==> config.mk <==
export PLATFORM = ihp-sg13g2
export DESIGN_NAME = dm_access_ctrl_flat
export DESIGN_NICKNAME = d
export VERILOG_FILES = /design/src/rtl/dm_access_pkg.sv /design/src/rtl/dm_access_ctrl_if.sv /design/src/rtl/lsu_load_align.sv /design/src/rtl/dm_access_ctrl.sv /design/src/flat_wrapper.sv
export SDC_FILE = /design/constraint.sdc
export NUM_CORES = 1
export LEC_CHECK = 0
export ABC_CLOCK_PERIOD_IN_PS = 6550
export BUFFER_PORTS_ARGS = -buffer_cell sg13g2_buf_2
export CORE_MARGIN = 20
export CORE_UTILIZATION = 45
export DETAILED_ROUTE_END_ITERATION = 8
export PLACE_DENSITY = 0.79
export SLEW_MARGIN = 0
export SYNTH_ARGS = -nofsm -noshare
export SYNTH_HDL_FRONTEND = slang
export SYNTH_SLANG_ARGS = --single-unit
==> constraint.sdc <==
create_clock -name clk -period 6.55 [get_ports clk]
set_input_delay 0.9825 -clock clk [delete_from_list [all_inputs] [get_ports clk]]
set_output_delay 0.9825 -clock clk [all_outputs]
set_load 0.02 [all_outputs]
==> src/rtl/dm_access_pkg.sv <==
// Shared encodings and decode helpers for the dm_4k load/store controller.
package dm_access_pkg;

  localparam logic [2:0] OP_LW  = 3'd0;
  localparam logic [2:0] OP_LH  = 3'd1;
  localparam logic [2:0] OP_LHU = 3'd2;
  localparam logic [2:0] OP_LB  = 3'd3;
  localparam logic [2:0] OP_LBU = 3'd4;
  localparam logic [2:0] OP_SW  = 3'd5;
  localparam logic [2:0] OP_SH  = 3'd6;
  localparam logic [2:0] OP_SB  = 3'd7;

  localparam logic [1:0] ERR_NONE = 2'd0;
  localparam logic [1:0] ERR_ADEL = 2'd1;
  localparam logic [1:0] ERR_ADES = 2'd2;

  typedef enum logic [1:0] {
    S_IDLE   = 2'd0,
    S_ACCESS = 2'd1,
    S_RESP   = 2'd2
  } state_t;

  function automatic logic is_store(input logic [2:0] op);
    return (op == OP_SW) || (op == OP_SH) || (op == OP_SB);
  endfunction

  function automatic logic is_half(input logic [2:0] op);
    return (op == OP_LH) || (op == OP_LHU) || (op == OP_SH);
  endfunction

  function automatic logic is_byte(input logic [2:0] op);
    return (op == OP_LB) || (op == OP_LBU) || (op == OP_SB);
  endfunction

  function automatic logic [3:0] be_decode(input logic [2:0] op, input logic [1:0] lo);
    logic [3:0] be;
    if (is_byte(op)) begin
      be = 4'b0001 << lo;
    end else if (is_half(op)) begin
      be = lo[1] ? 4'b1100 : 4'b0011;
    end else begin
      be = 4'b1111;
    end
    return be;
  endfunction

endpackage

==> src/rtl/dm_access_ctrl_if.sv <==
// CPU-side request/response bus of the load/store controller.
interface dm_access_ctrl_if;
  logic        req_valid;
  logic        req_ready;
  logic [2:0]  req_op;
  logic [31:0] req_addr;
  logic [31:0] req_wdata;
  logic        resp_valid;
  logic        resp_ready;
  logic [31:0] resp_rdata;
  logic [1:0]  resp_err;
  logic [31:0] resp_badaddr;

  modport master (
    output req_valid, req_op, req_addr, req_wdata, resp_ready,
    input  req_ready, resp_valid, resp_rdata, resp_err, resp_badaddr
  );

  modport slave (
    input  req_valid, req_op, req_addr, req_wdata, resp_ready,
    output req_ready, resp_valid, resp_rdata, resp_err, resp_badaddr
  );
endinterface

==> src/rtl/lsu_load_align.sv <==
// Picks the addressed lane of a dm_4k read word and sign/zero-extends it.
module lsu_load_align
  import dm_access_pkg::*;
(
  input  logic [31:0] dout_i,
  input  logic [2:0]  op_i,
  input  logic [1:0]  addr_lo_i,
  output logic [31:0] data_o
);

  logic [7:0]  byte_s;
  logic [15:0] half_s;

  // Lane select followed by extension
  always_comb begin
    case (addr_lo_i)
      2'd0:    byte_s = dout_i[7:0];
      2'd1:    byte_s = dout_i[15:8];
      2'd2:    byte_s = dout_i[23:16];
      2'd3:    byte_s = dout_i[31:24];
      default: byte_s = 8'd0;
    endcase
    half_s = addr_lo_i[1] ? dout_i[31:16] : dout_i[15:0];
    case (op_i)
      OP_LW:   data_o = dout_i;
      OP_LH:   data_o = {{16{half_s[15]}}, half_s};
      OP_LHU:  data_o = {16'd0, half_s};
      OP_LB:   data_o = {{24{byte_s[7]}}, byte_s};
      OP_LBU:  data_o = {24'd0, byte_s};
      default: data_o = 32'd0;
    endcase
  end

endmodule

==> src/rtl/dm_access_ctrl.sv <==
// Load/store controller in front of dm_4k: alignment/window checks, byte
// enables, load extraction and a held response with MIPS address-error codes.
module dm_access_ctrl
  import dm_access_pkg::*;
#(
  parameter logic [31:0] BASE_ADDR = 32'h0000_0000,
  parameter int unsigned DM_BYTES  = 4096
)
(
  input  logic        clk,
  input  logic        rst,
  dm_access_ctrl_if.slave cpu_if,
  output logic [9:0]  dm_addr_o,
  output logic [31:0] dm_din_o,
  output logic        dm_we_o,
  output logic [3:0]  dm_be_o,
  input  logic [31:0] dm_dout_i
);

  localparam logic [31:0] DM_WINDOW = 32'(DM_BYTES);

  state_t      state_q;
  logic [2:0]  op_q;
  logic [1:0]  lo_q;
  logic [9:0]  word_q;
  logic [31:0] wdata_q;
  logic        req_ready_q;
  logic        resp_valid_q;
  logic [31:0] rdata_q;
  logic [1:0]  err_q;
  logic [31:0] badaddr_q;

  logic [31:0] offset_s;
  logic        misalign_s;
  logic        fault_s;
  logic [31:0] load_data_s;

  // Wrapping offset makes addresses below BASE_ADDR land out of window
  always_comb begin
    offset_s = cpu_if.req_addr - BASE_ADDR;
    if (is_byte(cpu_if.req_op)) begin
      misalign_s = 1'b0;
    end else if (is_half(cpu_if.req_op)) begin
      misalign_s = cpu_if.req_addr[0];
    end else begin
      misalign_s = |cpu_if.req_addr[1:0];
    end
    fault_s = misalign_s || (offset_s >= DM_WINDOW);
  end

  lsu_load_align u_align (
    .dout_i    (dm_dout_i),
    .op_i      (op_q),
    .addr_lo_i (lo_q),
    .data_o    (load_data_s)
  );

  assign dm_addr_o = word_q;
  assign dm_din_o  = wdata_q;
  assign dm_we_o   = (state_q == S_ACCESS) && is_store(op_q);
  assign dm_be_o   = (state_q == S_ACCESS) ? be_decode(op_q, lo_q) : 4'b0000;

  assign cpu_if.req_ready    = req_ready_q;
  assign cpu_if.resp_valid   = resp_valid_q;
  assign cpu_if.resp_rdata   = rdata_q;
  assign cpu_if.resp_err     = err_q;
  assign cpu_if.resp_badaddr = badaddr_q;

  // Transaction FSM with capture and response registers
  always_ff @(posedge clk or posedge rst) begin
    if (rst) begin
      state_q      <= S_IDLE;
      op_q         <= 3'd0;
      lo_q         <= 2'd0;
      word_q       <= 10'd0;
      wdata_q      <= 32'd0;
      req_ready_q  <= 1'b1;
      resp_valid_q <= 1'b0;
      rdata_q      <= 32'd0;
      err_q        <= ERR_NONE;
      badaddr_q    <= 32'd0;
    end else begin
      case (state_q)
        S_IDLE: begin
          if (cpu_if.req_valid) begin
            op_q        <= cpu_if.req_op;
            lo_q        <= cpu_if.req_addr[1:0];
            word_q      <= offset_s[11:2];
            wdata_q     <= cpu_if.req_wdata;
            req_ready_q <= 1'b0;
            if (fault_s) begin
              state_q      <= S_RESP;
              resp_valid_q <= 1'b1;
              rdata_q      <= 32'd0;
              err_q        <= is_store(cpu_if.req_op) ? ERR_ADES : ERR_ADEL;
              badaddr_q    <= cpu_if.req_addr;
            end else begin
              state_q <= S_ACCESS;
            end
          end
        end
        S_ACCESS: begin
          state_q      <= S_RESP;
          resp_valid_q <= 1'b1;
          rdata_q      <= is_store(op_q) ? 32'd0 : load_data_s;
          err_q        <= ERR_NONE;
          badaddr_q    <= 32'd0;
        end
        S_RESP: begin
          if (cpu_if.resp_ready) begin
            state_q      <= S_IDLE;
            resp_valid_q <= 1'b0;
            req_ready_q  <= 1'b1;
          end
        end
        default: begin
          state_q      <= S_IDLE;
          resp_valid_q <= 1'b0;
          req_ready_q  <= 1'b1;
        end
      endcase
    end
  end

endmodule

==> src/flat_wrapper.sv <==
// flat-port wrapper written by rule: the top's interface ports become plain ports
module dm_access_ctrl_flat import dm_access_pkg::*;
#(
  parameter logic [31:0] BASE_ADDR = 32'h0000_0000,
  parameter int unsigned DM_BYTES  = 4096
)
  (clk, rst, dm_addr_o, dm_din_o, dm_we_o, dm_be_o, dm_dout_i, cpu_if_req_valid, cpu_if_req_op, cpu_if_req_addr, cpu_if_req_wdata, cpu_if_resp_ready, cpu_if_req_ready, cpu_if_resp_valid, cpu_if_resp_rdata, cpu_if_resp_err, cpu_if_resp_badaddr);
  dm_access_ctrl_if cpu_if_i ();
  input  logic clk;
  input  logic rst;
  output logic [9:0] dm_addr_o;
  output logic [31:0] dm_din_o;
  output logic dm_we_o;
  output logic [3:0] dm_be_o;
  input  logic [31:0] dm_dout_i;
  input wire logic [$bits(cpu_if_i.req_valid)-1:0] cpu_if_req_valid;
  input wire logic [$bits(cpu_if_i.req_op)-1:0] cpu_if_req_op;
  input wire logic [$bits(cpu_if_i.req_addr)-1:0] cpu_if_req_addr;
  input wire logic [$bits(cpu_if_i.req_wdata)-1:0] cpu_if_req_wdata;
  input wire logic [$bits(cpu_if_i.resp_ready)-1:0] cpu_if_resp_ready;
  output wire logic [$bits(cpu_if_i.req_ready)-1:0] cpu_if_req_ready;
  output wire logic [$bits(cpu_if_i.resp_valid)-1:0] cpu_if_resp_valid;
  output wire logic [$bits(cpu_if_i.resp_rdata)-1:0] cpu_if_resp_rdata;
  output wire logic [$bits(cpu_if_i.resp_err)-1:0] cpu_if_resp_err;
  output wire logic [$bits(cpu_if_i.resp_badaddr)-1:0] cpu_if_resp_badaddr;
  assign cpu_if_i.req_valid = cpu_if_req_valid;
  assign cpu_if_i.req_op = cpu_if_req_op;
  assign cpu_if_i.req_addr = cpu_if_req_addr;
  assign cpu_if_i.req_wdata = cpu_if_req_wdata;
  assign cpu_if_i.resp_ready = cpu_if_resp_ready;
  assign cpu_if_req_ready = cpu_if_i.req_ready;
  assign cpu_if_resp_valid = cpu_if_i.resp_valid;
  assign cpu_if_resp_rdata = cpu_if_i.resp_rdata;
  assign cpu_if_resp_err = cpu_if_i.resp_err;
  assign cpu_if_resp_badaddr = cpu_if_i.resp_badaddr;
  dm_access_ctrl #(.BASE_ADDR(BASE_ADDR), .DM_BYTES(DM_BYTES)) u_core (.clk(clk), .rst(rst), .cpu_if(cpu_if_i), .dm_addr_o(dm_addr_o), .dm_din_o(dm_din_o), .dm_we_o(dm_we_o), .dm_be_o(dm_be_o), .dm_dout_i(dm_dout_i));
endmodule
==> ihp-sg13g2_excerpts/config.mk <==
# Excerpt of ihp-sg13g2/config.mk
# The design's config.mk overrides what is set with ?=.
export DONT_USE_CELLS += \
sg13g2_lgcp_1 \
sg13g2_sighold \
sg13g2_slgcp_1 \
sg13g2_dfrbp_2
export MIN_ROUTING_LAYER    ?= Metal2
export MAX_ROUTING_LAYER    ?= Metal5
==> ihp-sg13g2_excerpts/tech.lef <==
# Excerpt of ihp-sg13g2/lef/sg13g2_tech.lef
LAYER Metal1
  TYPE ROUTING ;
  DIRECTION HORIZONTAL ;
  PITCH 0.42 ;
  WIDTH 0.16 ;
END Metal1
LAYER Metal2
  TYPE ROUTING ;
  DIRECTION VERTICAL ;
  PITCH 0.48 ;
  WIDTH 0.20 ;
END Metal2
LAYER Metal3
  TYPE ROUTING ;
  DIRECTION HORIZONTAL ;
  PITCH 0.42 ;
  WIDTH 0.20 ;
END Metal3
LAYER Metal4
  TYPE ROUTING ;
  DIRECTION VERTICAL ;
  PITCH 0.48 ;
  WIDTH 0.20 ;
END Metal4
LAYER Metal5
  TYPE ROUTING ;
  DIRECTION HORIZONTAL ;
  PITCH 0.42 ;
  WIDTH 0.20 ;
END Metal5
# Excerpt of ihp-sg13g2/lef/sg13g2_stdcell.lef
SITE CoreSite
  CLASS CORE ;
  SIZE 0.48 BY 3.78 ;
END CoreSite
==> ihp-sg13g2_excerpts/setRC.tcl <==
# Excerpt of ihp-sg13g2/setRC.tcl
# kohm/um and pF/um, for estimates until the routed wires are extracted.
set_layer_rc -layer Metal2 -resistance 2.53519E-03 -capacitance 1.69121E-04
set_layer_rc -layer Metal3 -resistance 1.54329E-03 -capacitance 1.82832E-04
set_layer_rc -layer Metal4 -resistance 6.31424E-04 -capacitance 1.66454E-04
set_layer_rc -layer Metal5 -resistance 6.84051E-04 -capacitance 8.57431E-05
set_wire_rc -signal -resistance 2.07259E-03 -capacitance 1.73072E-04
set_wire_rc -clock -resistance 2.48603E-03 -capacitance 1.44812E-04
==> ihp-sg13g2_excerpts/cells.lib <==
/* Parts of the Liberty data used for synthesis and timing (excerpt, values as in the source).
   Cells: for some kinds of gate, the type with the most total area after synthesis (run 1). Some
   cells of the worst setup path after synthesis (run 1) are included. Delay tables are given for
   some arcs of that path. Of an arc's conditions, only those that set its delay on the path are
   kept. The other tables are samples, cut to their first index points. Other cells, attributes and
   tables are omitted. */
/* ihp-sg13g2/lib/sg13g2_stdcell_typ_1p20V_25C.lib */
library (sg13g2_stdcell_typ_1p20V_25C) {
  delay_model : table_lookup;
  capacitive_load_unit (1,pf);
  leakage_power_unit : "1pW";
  time_unit : "1ns";
  voltage_unit : "1V";
  input_threshold_pct_fall : 50;
  input_threshold_pct_rise : 50;
  nom_temperature : 25;
  nom_voltage : 1.2;
  output_threshold_pct_fall : 50;
  output_threshold_pct_rise : 50;
  slew_lower_threshold_pct_fall : 20;
  slew_lower_threshold_pct_rise : 20;
  slew_upper_threshold_pct_fall : 80;
  slew_upper_threshold_pct_rise : 80;
  operating_conditions (sg13g2_stdcell_typ_1p20V_25C) {
    process : 1;
    temperature : 25;
    voltage : 1.2;
  }
  power_lut_template (POWER_7x7ds1) {
    variable_1 : input_transition_time;
    variable_2 : total_output_net_capacitance;
  }
  lu_table_template (TIMING_DELAY_7x7ds1) {
    variable_1 : input_net_transition;
    variable_2 : total_output_net_capacitance;
  }
  power_lut_template (passive_POWER_7x1ds1) {
    variable_1 : input_transition_time;
  }
  cell (sg13g2_a21o_1) {
    area : 12.7008;
    pin (X) {
      direction : "output";
      function : "((A1*A2)+B1)";
      timing () {
        related_pin : "A2";
        timing_sense : positive_unate;
        timing_type : combinational;
        when : "!B1";
        cell_rise (TIMING_DELAY_7x7ds1) {
          index_1 ("0.0186, 0.0966, 0.174, 0.3294, 0.6408, 1.263, 2.5074");
          index_2 ("0.001, 0.0234, 0.039, 0.0648, 0.108, 0.18, 0.3");
          values ( \
            "0.0846909, 0.155278, 0.199183, 0.271057, 0.390935, 0.59023, 0.922085", \
            "0.117911, 0.188922, 0.232824, 0.304773, 0.424575, 0.62442, 0.95584", \
            "0.142171, 0.214277, 0.258252, 0.330322, 0.450171, 0.649512, 0.981379", \
            "0.17877, 0.252846, 0.296815, 0.3688, 0.488619, 0.687889, 1.01985", \
            "0.232075, 0.311295, 0.355585, 0.427341, 0.546953, 0.74658, 1.07855", \
            "0.304253, 0.394796, 0.439326, 0.510855, 0.629981, 0.829792, 1.16153", \
            "0.400099, 0.509819, 0.556676, 0.629451, 0.749362, 0.949057, 1.28164" \
          );
        }
      }
    }
    pin (A1) {
      direction : "input";
      capacitance : 0.00271758;
      rise_capacitance : 0.00270998;
      fall_capacitance : 0.00272519;
    }
    pin (A2) {
      direction : "input";
      capacitance : 0.00280734;
      rise_capacitance : 0.00285139;
      fall_capacitance : 0.00276328;
    }
    pin (B1) {
      direction : "input";
      capacitance : 0.00263163;
      rise_capacitance : 0.00269596;
      fall_capacitance : 0.00256731;
    }
  }
  cell (sg13g2_dfrbpq_1) {
    area : 48.9888;
    cell_leakage_power : 510.516;
    pin (Q) {
      direction : "output";
      function : "IQ";
    }
    pin (CLK) {
      direction : "input";
      capacitance : 0.00276968;
      rise_capacitance : 0.00296935;
      fall_capacitance : 0.00253673;
      internal_power () {
        rise_power (passive_POWER_7x1ds1) {
          index_1 ("0.0186, 0.0966");
          values ( \
            "0.0110468, 0.0106605" \
          );
        }
      }
    }
    pin (D) {
      direction : "input";
      capacitance : 0.00141962;
      rise_capacitance : 0.00140953;
      fall_capacitance : 0.00142972;
    }
    pin (RESET_B) {
      direction : "input";
      capacitance : 0.00508666;
      rise_capacitance : 0.00509659;
      fall_capacitance : 0.00507838;
    }
    ff (IQ,IQN) {
      clear : "RESET_B'";
      clocked_on : "CLK";
      next_state : "D";
    }
  }
  cell (sg13g2_mux2_1) {
    area : 18.144;
    cell_leakage_power : 246.339;
    pin (X) {
      direction : "output";
      function : "(!S*A0)+(S*A1)";
      internal_power () {
        related_pin : "S";
        rise_power (POWER_7x7ds1) {
          index_1 ("0.0186, 0.0966");
          index_2 ("0.001, 0.0234, 0.039");
          values ( \
            "0.00907677, 0.00945737, 0.00948487", \
            "0.00898543, 0.00934673, 0.00940513" \
          );
        }
      }
    }
    pin (A0) {
      direction : "input";
      capacitance : 0.00278055;
      rise_capacitance : 0.00282301;
      fall_capacitance : 0.00273808;
    }
    pin (A1) {
      direction : "input";
      capacitance : 0.00288461;
      rise_capacitance : 0.0029269;
      fall_capacitance : 0.00284232;
    }
    pin (S) {
      direction : "input";
      capacitance : 0.00505031;
      rise_capacitance : 0.00509659;
      fall_capacitance : 0.00500403;
    }
  }
  cell (sg13g2_nand2_1) {
    area : 7.2576;
    cell_leakage_power : 81.2456;
    pin (Y) {
      direction : "output";
      function : "!(A*B)";
    }
    pin (A) {
      direction : "input";
      capacitance : 0.00288593;
      rise_capacitance : 0.00292764;
      fall_capacitance : 0.00284422;
    }
    pin (B) {
      direction : "input";
      capacitance : 0.00297812;
      rise_capacitance : 0.00309603;
      fall_capacitance : 0.0028602;
    }
  }
  cell (sg13g2_nand4_1) {
    area : 10.8864;
    pin (Y) {
      direction : "output";
      function : "!(A*B*C*D)";
      timing () {
        related_pin : "C";
        timing_sense : negative_unate;
        timing_type : combinational;
        cell_fall (TIMING_DELAY_7x7ds1) {
          index_1 ("0.0186, 0.0966, 0.174, 0.3294, 0.6408, 1.263, 2.5074");
          index_2 ("0.001, 0.0234, 0.039, 0.0648, 0.108, 0.18, 0.3");
          values ( \
            "0.0791897, 0.257114, 0.379621, 0.581898, 0.920276, 1.48483, 2.42468", \
            "0.10484, 0.287102, 0.410026, 0.612881, 0.951772, 1.51633, 2.45636", \
            "0.122763, 0.31317, 0.436788, 0.639716, 0.978718, 1.5433, 2.48382", \
            "0.149237, 0.359991, 0.487556, 0.692292, 1.03187, 1.59691, 2.53813", \
            "0.184844, 0.43981, 0.57861, 0.793643, 1.13878, 1.70466, 2.64554", \
            "0.231357, 0.56474, 0.728882, 0.968928, 1.3381, 1.91894, 2.86522", \
            "0.305536, 0.750595, 0.96008, 1.24848, 1.67121, 2.30329, 3.28792" \
          );
        }
      }
    }
    pin (A) {
      direction : "input";
      capacitance : 0.00287103;
      rise_capacitance : 0.00290247;
      fall_capacitance : 0.00283958;
    }
    pin (B) {
      direction : "input";
      capacitance : 0.00301034;
      rise_capacitance : 0.00310698;
      fall_capacitance : 0.00291369;
    }
    pin (C) {
      direction : "input";
      capacitance : 0.00302907;
      rise_capacitance : 0.00313842;
      fall_capacitance : 0.00291972;
    }
    pin (D) {
      direction : "input";
      capacitance : 0.00299934;
      rise_capacitance : 0.00312127;
      fall_capacitance : 0.00287742;
    }
  }
  cell (sg13g2_nor4_1) {
    area : 10.8864;
    pin (Y) {
      direction : "output";
      function : "!(A+B+C+D)";
      timing () {
        related_pin : "A";
        timing_sense : negative_unate;
        timing_type : combinational;
        cell_rise (TIMING_DELAY_7x7ds1) {
          index_1 ("0.0186, 0.0966, 0.174, 0.3294, 0.6408, 1.263, 2.5074");
          index_2 ("0.001, 0.0234, 0.039, 0.0648, 0.108, 0.18, 0.3");
          values ( \
            "0.11587, 0.382602, 0.56597, 0.868755, 1.37557, 2.22015, 3.62772", \
            "0.141161, 0.408673, 0.592505, 0.895954, 1.40331, 2.24826, 3.6561", \
            "0.158012, 0.427982, 0.612178, 0.915749, 1.42368, 2.26837, 3.67606", \
            "0.18102, 0.462158, 0.646941, 0.950795, 1.46273, 2.30383, 3.71338", \
            "0.208862, 0.519243, 0.710474, 1.01744, 1.52613, 2.37165, 3.78028", \
            "0.236476, 0.607658, 0.814623, 1.13724, 1.65633, 2.50466, 3.91235", \
            "0.267911, 0.735866, 0.97832, 1.33281, 1.88841, 2.76148, 4.1777" \
          );
        }
      }
    }
    pin (A) {
      direction : "input";
      capacitance : 0.00298675;
      rise_capacitance : 0.0029524;
      fall_capacitance : 0.00302109;
    }
    pin (B) {
      direction : "input";
      capacitance : 0.003003;
      rise_capacitance : 0.00299387;
      fall_capacitance : 0.00301212;
    }
    pin (C) {
      direction : "input";
      capacitance : 0.00297233;
      rise_capacitance : 0.00298617;
      fall_capacitance : 0.00295848;
    }
    pin (D) {
      direction : "input";
      capacitance : 0.00283259;
      rise_capacitance : 0.00292446;
      fall_capacitance : 0.00274073;
    }
  }
  cell (sg13g2_o21ai_1) {
    area : 9.072;
    cell_leakage_power : 126.64;
    pin (Y) {
      direction : "output";
      function : "!((A1+A2)*B1)";
    }
    pin (A1) {
      direction : "input";
      capacitance : 0.00337155;
      rise_capacitance : 0.00346418;
      fall_capacitance : 0.00327892;
    }
    pin (A2) {
      direction : "input";
      capacitance : 0.0033406;
      rise_capacitance : 0.00352754;
      fall_capacitance : 0.00315366;
    }
    pin (B1) {
      direction : "input";
      capacitance : 0.00320963;
      rise_capacitance : 0.00329962;
      fall_capacitance : 0.00311964;
    }
  }
}
# Word level (Yosys, flattened, before mapping)
# Index checks and enable logic that the tools add are counted.
# op_classes
add_sub_neg,0
multipliers,0
div_mod_pow,0
magnitude_cmp,1
n_eq_ne,22
n_shift,1
muxes,31
bitwise,1
n_reduce_logical,24
# op_table
op,count
32-bit two-way mux,5
32-bit one-hot mux with 5 select lines,1
32-bit one-hot mux with 2 select lines,2
32-bit by 13-bit >= comparator with 1-bit output (second input constant),1
8-bit one-hot mux with 4 select lines,1
3-bit equality test (second input constant),8
16-bit two-way mux,1
4-bit two-way mux,4
1-bit logical OR,13
3-bit by 2-bit equality test with 1-bit output (second input constant),4
2-bit two-way mux,6
3-bit AND reduction,3
1-bit two-way mux,7
2-bit equality test (second input constant),3
3-bit by 1-bit equality test with 1-bit output (second input constant),2
1-bit one-hot mux with 3 select lines,2
2-bit one-hot mux with 3 select lines,1
2-bit by 1-bit equality test with 1-bit output (second input constant),2
2-bit logical NOT,2
2-bit inequality test (second input constant),2
2-bit one-hot mux with 2 select lines,1
2-bit AND reduction,2
1-bit by 2-bit left shift with 4-bit output (first input constant),1
3-bit logical NOT,1
5 further kinds,5
# word_totals
ff_bits,117
latch_bits,0
mem_bits_rw,0
mem_bits_ro,0
in_bits,103
out_inout_bits,115
elab_cells,90
memories,0

# Logic depth before layout (Yosys ltp)
# Gate-level depths: netlist (run 1).
# depth
depth_word,9
depth_mapped,8
ltp_nobuf,5

# Cells and area by module
# From an unflattened synthesis (run 1), not the netlist that was laid out.
# hier_totals
hier_cells,625
area_unflattened_um2,10757.5
# by_module_without_submodules
module,n_inst,cells_per_inst,area_each_um2,seq_area_each_um2
dm_access_ctrl,1,450,8888.7,5731.7
lsu_load_align,1,175,1868.8,0.0

# Least setup slack after synthesis (run 1)
# No wires, ideal clock.
# synth_path
kind,input to register
startpoint,input cpu_if_req_addr[17]
endpoint,"register u_core.err_q[1], in the netlist u_core.cpu_if.resp_err[1]"
setup_ps,117
arrival_ps,1903
t_required_ps,6433
slack_ps,4530
path_stages,7
n_path_buf,2
path_cell_list,nor4_1 -> nand4_1 -> nor4_2 -> a21o_1 -> buf_2 -> buf_8 -> a21o_1
# synth_via
elab_chain_cells,4
# synth_rtl
item,line_no,source
from (decl),flat_wrapper.sv:18,input wire logic [$bits(cpu_if_i.req_addr)-1:0] cpu_if_req_addr;
32-bit by 13-bit >= comparator with 1-bit output,dm_access_ctrl.sv:48,fault_s = misalign_s || (offset_s >= DM_WINDOW);
1-bit logical OR,dm_access_ctrl.sv:48,
2-bit by 1-bit inequality test with 1-bit output (no source line),n/a,
3-bit AND reduction (no source line),n/a,
to (signal assigned),dm_access_ctrl.sv:95,err_q <= is_store(cpu_if.req_op) ? ERR_ADES : ERR_ADEL;
to (decl),dm_access_ctrl.sv:30,logic [1:0] err_q;
# Every way passes these cells.
# A chain may end at the register's enable or synchronous reset.

# Worst setup path in the final report (run 1)
# layout_path
startpoint,input cpu_if_req_addr[24]
endpoint,"register u_core.badaddr_q[4], in the netlist u_core.cpu_if.resp_badaddr[4]"
# layout_via
elab_chain_cells,4
# layout_rtl
item,line_no,source
32-bit by 13-bit >= comparator with 1-bit output,dm_access_ctrl.sv:48,
1-bit logical OR,dm_access_ctrl.sv:48,
2-bit by 1-bit inequality test with 1-bit output (no source line),n/a,
3-bit AND reduction (no source line),n/a,
to (signal assigned),dm_access_ctrl.sv:96,badaddr_q <= cpu_if.req_addr;
to (decl),dm_access_ctrl.sv:31,logic [31:0] badaddr_q;
# Every way passes these cells.

# The excerpt's cells in the synthesized netlist (run 1)
# synth_cell_usage
cell,count,area_um2
dfrbpq_1,117,5731.7
mux2_1,49,889.1
o21ai_1,66,598.8
nand2_1,66,479.0
a21o_1,33,419.1
nand4_1,15,163.3
nor4_1,3,32.7
types not in the excerpt (20),181,1563.6
all cells,530,9877.2

# Cell delays on the worst setup path before layout (run 1)
# No wires, ideal clock.
# synth_launch
kind,input to register
port_arrival_ns,0.9825
# synth_arcs
cell,pins,edge_in_out,in_slew_ns,load_pF,arc_delay_ns,out_arrival_ns
nor4_1,A->Y,fall->rise,0.0000,0.0031,0.1353,1.1178
nand4_1,C->Y,rise->fall,0.1151,0.0054,0.1449,1.2627
nor4_2,D->Y,fall->rise,0.1081,0.0175,0.1900,1.4527
a21o_1,A2->X,rise->rise,0.2116,0.0027,0.1564,1.6091
buf_2,A->X,rise->rise,0.0308,0.0318,0.1092,1.7183
buf_8,A->X,rise->rise,0.0752,0.0286,0.0942,1.8126
a21o_1,A2->X,rise->rise,0.0302,0.0014,0.0909,1.9035
# synth_capture
arrival_ns,1.9035
t_required_ns,6.4330
slack_ns,4.5296

==> impl_metrics.tcl, run 1 <==
set metrics [dict create \
    syn_area_mm2 0.00988 \
    endpoint_kind "flip-flop" \
    coreArea_mm2 0.0212 \
    finalSetupTns_ns 0 \
    die_h_um 188 \
    ys_ff_latch 117 \
    first_pass_iters 4 \
    p_leak_uw 0.601 \
    clk_latency_ns 0.37 \
    synth.most_common_cell "dfrbpq_1" \
    multi_input_area_mm2 0.00350 \
    dieWidth_um 188 \
    fin_hold_ws_ns 0.298 \
    clock-root-buffer "buf_8" \
    nets 922 \
    fin_crit_sh 0.356 \
    drv_fanout 1 \
    synth_nets 633 \
    critical_path.slowest_cell "nand4_1" \
    cp.arrival_ns 2.58 \
    yosys.area.top_type "dfrbpq_1" \
    cts_resized 0 \
    final_max_slew_viol_count 0 \
    grt_pass1_vias 5258 \
    gp_congestion 0.614 \
    avgRoutedWirePerCell_um 31.3 \
    synth_ff_type "dfrbpq_1" \
    syn_avg_cell_area_um2 18.6 \
    crit_path_max_fanout 8 \
    dp_hpwl_um 20400 \
    fillCellCount 1015 \
    tritoncts_num_sinks 117 \
    synth.top_cells.by_count "dfrbpq_1, nand2_1, o21ai_1, inv_1, mux2_1" \
    seq_area_mm2 0.00573 \
    finalSetupViolCount 0 \
    area_delta_synth_final_pct 36.4 \
    vias 4943 \
    n_tap_cell 0 \
    clock_tree.htree_level_count 5 \
    numPortBuffers 217 \
    cts_hold_buf 0 \
    yosysWarnings 1 \
    post_cts.repair.setup_buffers 0 \
    ant_nets 0 \
    crit_top_cell "buf_1" \
    placed_cells 768 \
    vias_per_cell 5.97 \
    ys_types 27 \
    worstPathRequired_ns 6.80 \
    synth_cells 530 \
    finalPower_uw 2520 \
    grt_antenna_before_repair 0 \
    crit_type "input pin to flip-flop" \
    fmax_mhz 429 \
    clockBufferDepth 3 \
    violations "fanout limit" \
    ys_seq_area_frac 0.580 \
    pin_count 218 \
    cp_slowest_stage_delay_ns 0.23 \
    maxCapViolCount 0 \
    wl_metal3_um 11300 \
    tightestPinTransition_ns 0.492 \
    clk_pin_slew_ns 0.02 \
    critPathLaunchType "input pin" \
    antennaDiodeCount 0 \
    wl_metal4_um 539 \
    track_usage 0.0957 \
    place_ws_ns 3.88 \
    dieArea_mm2 0.0354 \
    topRoutingLayerUsed "Metal4" \
    ys_top_cells_by_area "dfrbpq_1, mux2_1, o21ai_1" \
    vdd_ir_drop_max_mv 3.54 \
    critical_path.startpoint "cpu_if_req_addr[24]" \
    tritoncts "built" \
    maxSlewHeadroom 0.804 \
    drive_gt1_frac 0.325 \
    p_per_area_mw_per_mm2 187 \
    cts_inserted_buffers 49 \
    drt-metal2-wl_um 14100 \
    path_buf_inv 4 \
    fin_cells 828 \
    path_cells "buf_2 -> nor4_1 -> nand4_1 -> nor4_2 -> buf_1 -> buf_1 -> buf_1 -> a21oi_1 -> a21o_1" \
    rsz0062_at_grt "false" \
    setup_slack_ns 4.22 \
    grt_pass1_wl_um 38500 \
    route.detailed.drc 0 \
    rows 38 \
    grt_max_degree 17 \
    path_delay_family "buffers and inverters" \
    skew_ns 0.00776 \
    synth_top_area_share 0.580 \
    drt-initial-drc-count 276 \
    initial_core_util 0.465 \
    hold_class "flip-flop to flip-flop" \
    rr_startpoint "u_core.state_q[1]" \
    finalHoldViolations 0 \
    holdCritStartpoint "u_core.cpu_if.resp_rdata[13]" \
    period_needed_ns 2.33 \
    wl_um 25900 \
    grt-ovfl-total 0 \
    status "finished with violations" \
]
## power breakdown
group          internal [uW]  switching [uW]
registers               1100            38.0
clock network            727             292
logic                    151             211
## final cells by class
type	count	area share
sequential	117	0.425
multi-input combinational	323	0.259
timing repair buffer	277	0.178
clock buffer	49	0.112
inverter	51	0.0206
clock inverter	11	0.00444
## worst min-delay path, delay by kind of cell (launching register included)
| kind | cells | cell delay (ns) |
|---|---|---|
| flip-flops | 1 | 0.17 |
| AO/OA/AOI/OAI | 1 | 0.05 |
| buffers and inverters | 1 | 0.04 |
## through the flow
step,utilization,area [um^2]
detailed placement,0.561,11900
floorplan,-,9880
global placement,0.561,11900
global route,0.634,13500
CTS,0.634,13500
finish,0.634,13500
## path summary, 6_finish.rpt
| kind | endpoint | slack, ns | depth (start not counted) |
|---|---|---|---|
| max reg2reg | u_core.cpu_if.resp_badaddr[4] | 4.71 | 8 |
| max | u_core.cpu_if.resp_badaddr[4] | 4.22 | 9 |
| min in group asynchronous | u_core.cpu_if.resp_badaddr[21] | 0.95 | 2 |
| min reg2reg | u_core.cpu_if.resp_rdata[13] | 0.30 | 2 |
| min | u_core.cpu_if.resp_rdata[13] | 0.30 | 2 |
| max in group asynchronous | u_core.cpu_if.resp_rdata[24] | 4.47 | 7 |
## cells by family (layout without fill, tap and decap cells)
logic type / count (synthesis) / in the layout / share of synthesized area
compound gates: 155 / 155 / 0.157
buf+inv: 90 / 388 / 0.0658
flops: 117 / 117 / 0.580
mux: 50 / 50 / 0.0939
simple gates: 118 / 118 / 0.103
## layer usage
| metal | vias to the layer above | global-route usage |
|---|---|---|
| Metal3 | 98 | 0.150 |
| Metal4 | 0 | 0.000880 |
| Metal5 | - | 0 |
| Metal2 | 2339 | 0.243 |
| Metal1 | 2506 | - |
## cells in the final DEF, fill, tap and decap left out, types with 4 or more instances in the layout
master,count
buf_1,60
mux2_1,49
nand4_1,15
buf_16,16
buf_8,33
nand2_1,66
nor2_1,8
inv_1,62
nor3_1,4
a22oi_1,10
o21ai_1,66
a21oi_1,44
dfrbpq_1,117
a21o_1,33
nand3_1,7
buf_2,217
nor2b_1,4
## sequential cells by signal, indices dropped and copies added, names as in the netlist, 2 cells and up
signal,count
u_core.dm_addr_o,10
u_core.op_q,3
u_core.lo_q,2
u_core.cpu_if.resp_badaddr,32
u_core.cpu_if.resp_rdata,32
u_core.dm_din_o,32
u_core.state_q,2
u_core.cpu_if.resp_err,2
(Power assumes the default switching activity.)
==> run 2, diff against run 1 <==
ABC_CLOCK_PERIOD_IN_PS = 2050   (was 6550)
PLACE_DENSITY = 0.82   (was 0.79)
clock period = 2.05 ns   (was 6.55 ns; I/O delays follow)
==> run 2 against run 1 <==
Combinational power grew to 3.2 times the previous value. Die area unchanged. Hold slack got worse by 0.19 ns. Sequential cell count is the same. Worst setup slack got worse by 3.8 ns. Sequential share of layout area shrank 0.24 points. The run still ends with fanout limit unresolved. Clock-buffer cell count unchanged. Non-clock buffer count rose by 7. Highest routed layer unchanged.
==> impl_metrics.tcl, run 2 (synthesized netlist as in run 1, its figures left out) <==
set metrics [dict create \
    clk_latency_ns 0.37 \
    drt-initial-drc-count 315 \
    rsz0062_at_grt "false" \
    worstPathRequired_ns 1.74 \
    cts_resized 0 \
    rows 38 \
    gp_congestion 0.613 \
    avgRoutedWirePerCell_um 31.5 \
    fin_hold_ws_ns 0.113 \
    antennaDiodeCount 0 \
    clockBufferDepth 3 \
    final_max_slew_viol_count 0 \
    clock-root-buffer "buf_8" \
    final_cell_mix "buf_2, dfrbpq_1, o21ai_1, nand2_1, buf_1" \
    layout_commonest_cell "buf_2" \
    vdd_ir_drop_max_mv 4.78 \
    crit_path_max_fanout 8 \
    cts_inserted_buffers 49 \
    tightestPinTransition_ns 0.474 \
    cts_hold_buf 0 \
    grt_pass1_wl_um 39100 \
    pwr-share-clk 0.402 \
    critical_path.slowest_cell "dfrbpq_1" \
    cp.arrival_ns 1.36 \
    initial_core_util 0.465 \
    numPortBuffers 217 \
    fmax_mhz 600 \
    drive_gt1_frac 0.329 \
    violations "fanout limit" \
    wl_um 26300 \
    coreArea_mm2 0.0212 \
    dieArea_mm2 0.0354 \
    internal_power_uw 6330 \
    status "finished with violations" \
    fin_crit_sh 0.814 \
    tritoncts "built" \
    p_leak_uw 0.593 \
    dp_hpwl_um 21100 \
    vias 4985 \
    finalHoldViolations 0 \
    vias_per_cell 5.97 \
    dieWidth_um 188 \
    grt_max_degree 17 \
    endpoint_kind "primary output" \
    p_comb_frac 0.144 \
    post_cts.repair.setup_buffers 0 \
    maxCapViolCount 0 \
    multi_input_area_mm2 0.00350 \
    swShare 0.212 \
    pin_count 218 \
    first_pass_iters 4 \
    clk_pin_slew_ns 0.02 \
    area_delta_synth_final_pct 37.2 \
    maxSlewHeadroom 0.811 \
    design_area_mm2 0.0135 \
    tritoncts_num_sinks 117 \
    crit_type "flip-flop to primary output" \
    fillCellCount 1039 \
    finalSetupTns_ns 0 \
    p_per_area_mw_per_mm2 593 \
    placed_cell_area_mm2 0.0120 \
    finalSetupViolCount 0 \
    cp_slowest_stage_delay_ns 0.27 \
    n_tap_cell 0 \
    ant_nets 0 \
    grt_pass1_vias 5173 \
    seq_area_mm2 0.00573 \
    grt-ovfl-total 0 \
    route.detailed.drc 0 \
    skew_ns 0.00497 \
    period_needed_ns 1.67 \
    p_sw_uw 1710 \
    path_cells "inv_1 -> nand2_1 -> buf_1 -> nor3_1 -> buf_2" \
    hold_class "input pin to flip-flop" \
    track_usage 0.0985 \
    critPathLaunchType "flip-flop" \
    grt_antenna_before_repair 0 \
    die_h_um 188 \
    seq_power_share 0.454 \
    clock_tree.htree_level_count 5 \
    nets 929 \
    drv_fanout 1 \
]
run 2: cell types whose count changed in the layout (fill, tap and decap cells not counted), sizes merged:
cell,delta
buf,+7
run 2: path summary, 6_finish.rpt:
path,start,endpoint,slack [ns],cells past startpoint
max in group asynchronous,rst,u_core.cpu_if.resp_badaddr[27],1.21,5
max reg2reg,u_core.state_q[1],u_core.cpu_if.resp_badaddr[5],0.41,7
min reg2reg,u_core.cpu_if.resp_valid,u_core.cpu_if.resp_valid,0.30,2
min,cpu_if_req_addr[15],u_core.cpu_if.resp_badaddr[15],0.11,3
max,u_core.state_q[1],dm_we_o,0.38,5
min in group asynchronous,rst,u_core.cpu_if.resp_rdata[26],0.23,2
run 2: layer usage:
metal,part of all wire,global-route usage,up-vias,routed length [um]
Metal1,-,-,2529,-
Metal2,0.55,0.267,2330,14600
Metal3,0.41,0.141,126,10800
Metal4,0.037,0.000880,0,972
Metal5,0,0,-,0
run 2: stage by stage:
| stage | util | setup slack, ns | instances | power, uW |
|---|---|---|---|---|
| finish | 0.638 | 0.382 | 835 | 8030 |
| global route | 0.638 | 0.292 | 835 | 8290 |
| CTS | 0.638 | 0.388 | 835 | 8070 |
| detailed placement | 0.564 | 0.292 | 775 | 4820 |
| global placement | 0.564 | 0.354 | 775 | 4770 |
| floorplan | - | 0.509 | 530 | 4320 |
run 2: layout make-up:
| type | instances | share of cell area |
|---|---|---|
| clock buffer | 49 | 0.111 |
| sequential | 117 | 0.423 |
| multi-input combinational | 323 | 0.258 |
| clock inverter | 11 | 0.00442 |
| inverter | 51 | 0.0206 |
| timing repair buffer | 284 | 0.183 |
run 2: power by group through the flow:
stage	clock, uW	sequential [uW]	combinational (uW)
final	3230	3650	1160
after global routing	3370	3670	1250
after CTS	3260	3650	1160
after detailed placement	0	3660	1150
after global placement	0	3650	1120
after floorplan	0	3810	512
run 2: critical path, delay by kind of cell (launching register included):
kind,cells,cell delay [ns]
flip-flops,1,0.27
AND/OR/NAND/NOR,2,0.30
buffers and inverters,3,0.42
==> run 3, diff against run 2 <==
ABC_CLOCK_PERIOD_IN_PS = 1400   (was 2050)
clock period = 1.4 ns   (was 2.05 ns; I/O delays follow)
==> run 3 against run 2 <==
The run still ends with fanout limit unresolved. First-iteration DRC count down 3.5%. Combinational power up 59%. Clock skew about the same. Cell area grew 5.4%. Critical endpoint is now u_core.cpu_if.resp_badaddr[17]. Largest power group unchanged. Highest routed layer unchanged.
==> impl_metrics.tcl, run 3 (synthesized netlist as in run 1, its figures left out) <==
set metrics [dict create \
    first_pass_iters 4 \
    dp_hpwl_um 20800 \
    p_per_area_mw_per_mm2 835 \
    dieArea_mm2 0.0354 \
    tritoncts "built" \
    vdd_ir_drop_max_mv 14.0 \
    finalHoldViolations 0 \
    fmax_mhz 730 \
    grt_max_degree 17 \
    grt_antenna_before_repair 0 \
    vias 5079 \
    maxSlewHeadroom 0.871 \
    endpoint_kind "flip-flop" \
    final_max_slew_viol_count 0 \
    wl_um 26100 \
    crit_type "input pin to flip-flop" \
    period_needed_ns 1.37 \
    drt-initial-drc-count 304 \
    crit_path_max_fanout 7 \
    tightestPinTransition_ns 0.323 \
    hold_class "input pin to flip-flop" \
    vias_per_cell 5.80 \
    clockBufferDepth 3 \
    grt-ovfl-total 0 \
    rows 38 \
    finalSetupViolCount 0 \
    avgRoutedWirePerCell_um 29.8 \
    grt_pass1_wl_um 38500 \
    clk_latency_ns 0.36 \
    setup_slack_ns 0.0293 \
    drive_gt1_frac 0.356 \
    critPathLaunchType "input pin" \
    ant_nets 0 \
    skew_ns 0.00500 \
    coreArea_mm2 0.0212 \
    antennaDiodeCount 0 \
    initial_core_util 0.465 \
    violations "fanout limit" \
    fin_hold_ws_ns 0.0294 \
    fin_crit_sh 0.979 \
    route.detailed.drc 0 \
    pin_count 218 \
    final_cell_mix "buf_2, dfrbpq_1, buf_1" \
    rsz0062_at_grt "true" \
    internal_power_uw 9390 \
    n_tap_cell 0 \
    area_delta_synth_final_pct 44.6 \
    layout_commonest_cell "buf_2" \
    drv_fanout 1 \
    clock_tree.htree_level_count 5 \
    place_ws_ns -0.141 \
    pwr-share-clk 0.397 \
    die_h_um 188 \
    clock-root-buffer "buf_8" \
    clk_pin_slew_ns 0.03 \
    finalPower_uw 11900 \
    dieWidth_um 188 \
    swShare 0.212 \
    cp.arrival_ns 1.59 \
    cts_inserted_buffers 49 \
    gp_congestion 0.606 \
    maxCapViolCount 0 \
    p_sw_uw 2530 \
    tritoncts_num_sinks 117 \
    numPortBuffers 217 \
    worstPathRequired_ns 1.62 \
    seq_power_share 0.449 \
    grt_pass1_vias 5287 \
    p_leak_uw 0.568 \
    nets 970 \
    track_usage 0.0957 \
    p_comb_frac 0.154 \
    status "finished with violations" \
]
[run 3: cell types whose count changed in the layout (fill, tap and decap cells not counted), sizes merged]
cell	change
buf	+38
dlygate4sd3	+3
[run 3: critical path: stages]
cell and delay [ns]:
dlygate4sd3_1 0.37, buf_2 0.09, or4_1 0.22, nor4_2 0.20
buf_1 0.13, a21oi_2 0.07, buf_8 0.12, buf_16 0.08
o21ai_1 0.10
[run 3: per-stage QoR]
step	area, um^2	util	std cells	TNS [ns]
after floorplan	9880	-	530	0
after global placement	12400	0.582	801	-2.85
after detailed placement	12400	0.582	802	-4.67
after CTS	14000	0.659	864	-0.0000222
after global routing	14300	0.672	876	-1.01
final	14300	0.672	876	0
[run 3: layout make-up]
| class | count | area, um^2 |
|---|---|---|
| multi-input cells | 323 | 3530 |
| fillers | 974 | 6960 |
| clock inverters | 11 | 59.9 |
| flip-flops and latches | 117 | 5740 |
| clock buffers | 49 | 1500 |
| inverters | 51 | 290 |
| repair buffers | 325 | 3160 |
[run 3: path summary, 6_finish.rpt]
path | slack [ns] | end | cells past startpoint | startpoint
max | 0.03 | u_core.cpu_if.resp_badaddr[17] | 9 | cpu_if_req_addr[12]
min | 0.03 | u_core.dm_addr_o[4] | 3 | cpu_if_req_addr[6]
max reg2reg | 0.04 | u_core.cpu_if.resp_badaddr[17] | 8 | u_core.state_q[1]
min reg2reg | 0.30 | u_core.cpu_if.resp_valid | 2 | u_core.cpu_if.resp_valid
max in group asynchronous | 0.69 | u_core.dm_din_o[14] | 5 | rst
min in group asynchronous | 0.11 | u_core.cpu_if.resp_rdata[28] | 2 | rst
[run 3: repair_timing]
item                                   4_1_cts  5_1_grt
hold buffers                                 1        2
setup endpoints to repair                    5       44
setup buffers                                1       12
endpoints found under the hold margin        1        2
gates resized for setup                     13       23
pin swaps                                    1       27
[run 3: power groups by stage]
| stage | Clock, uW | Combinational, uW | Sequential, uW |
|---|---|---|---|
| 3_5_place_dp | 0 | 1750 | 5370 |
| 6_report | 4730 | 1840 | 5350 |
| 5_1_grt | 4960 | 1970 | 5390 |
| 3_3_place_gp | 0 | 1700 | 5350 |
| 4_1_cts | 4770 | 1770 | 5350 |
| 2_1_floorplan | 0 | 750 | 5570 |
[run 3: metal layers]
metal / vias to the layer above / wire (um) / track usage
Metal1: 2615 / - / -
Metal5: - / 0 / 0
Metal2: 2324 / 14100 / 0.250
Metal4: 0 / 886 / 0.00264
Metal3: 140 / 11100 / 0.142
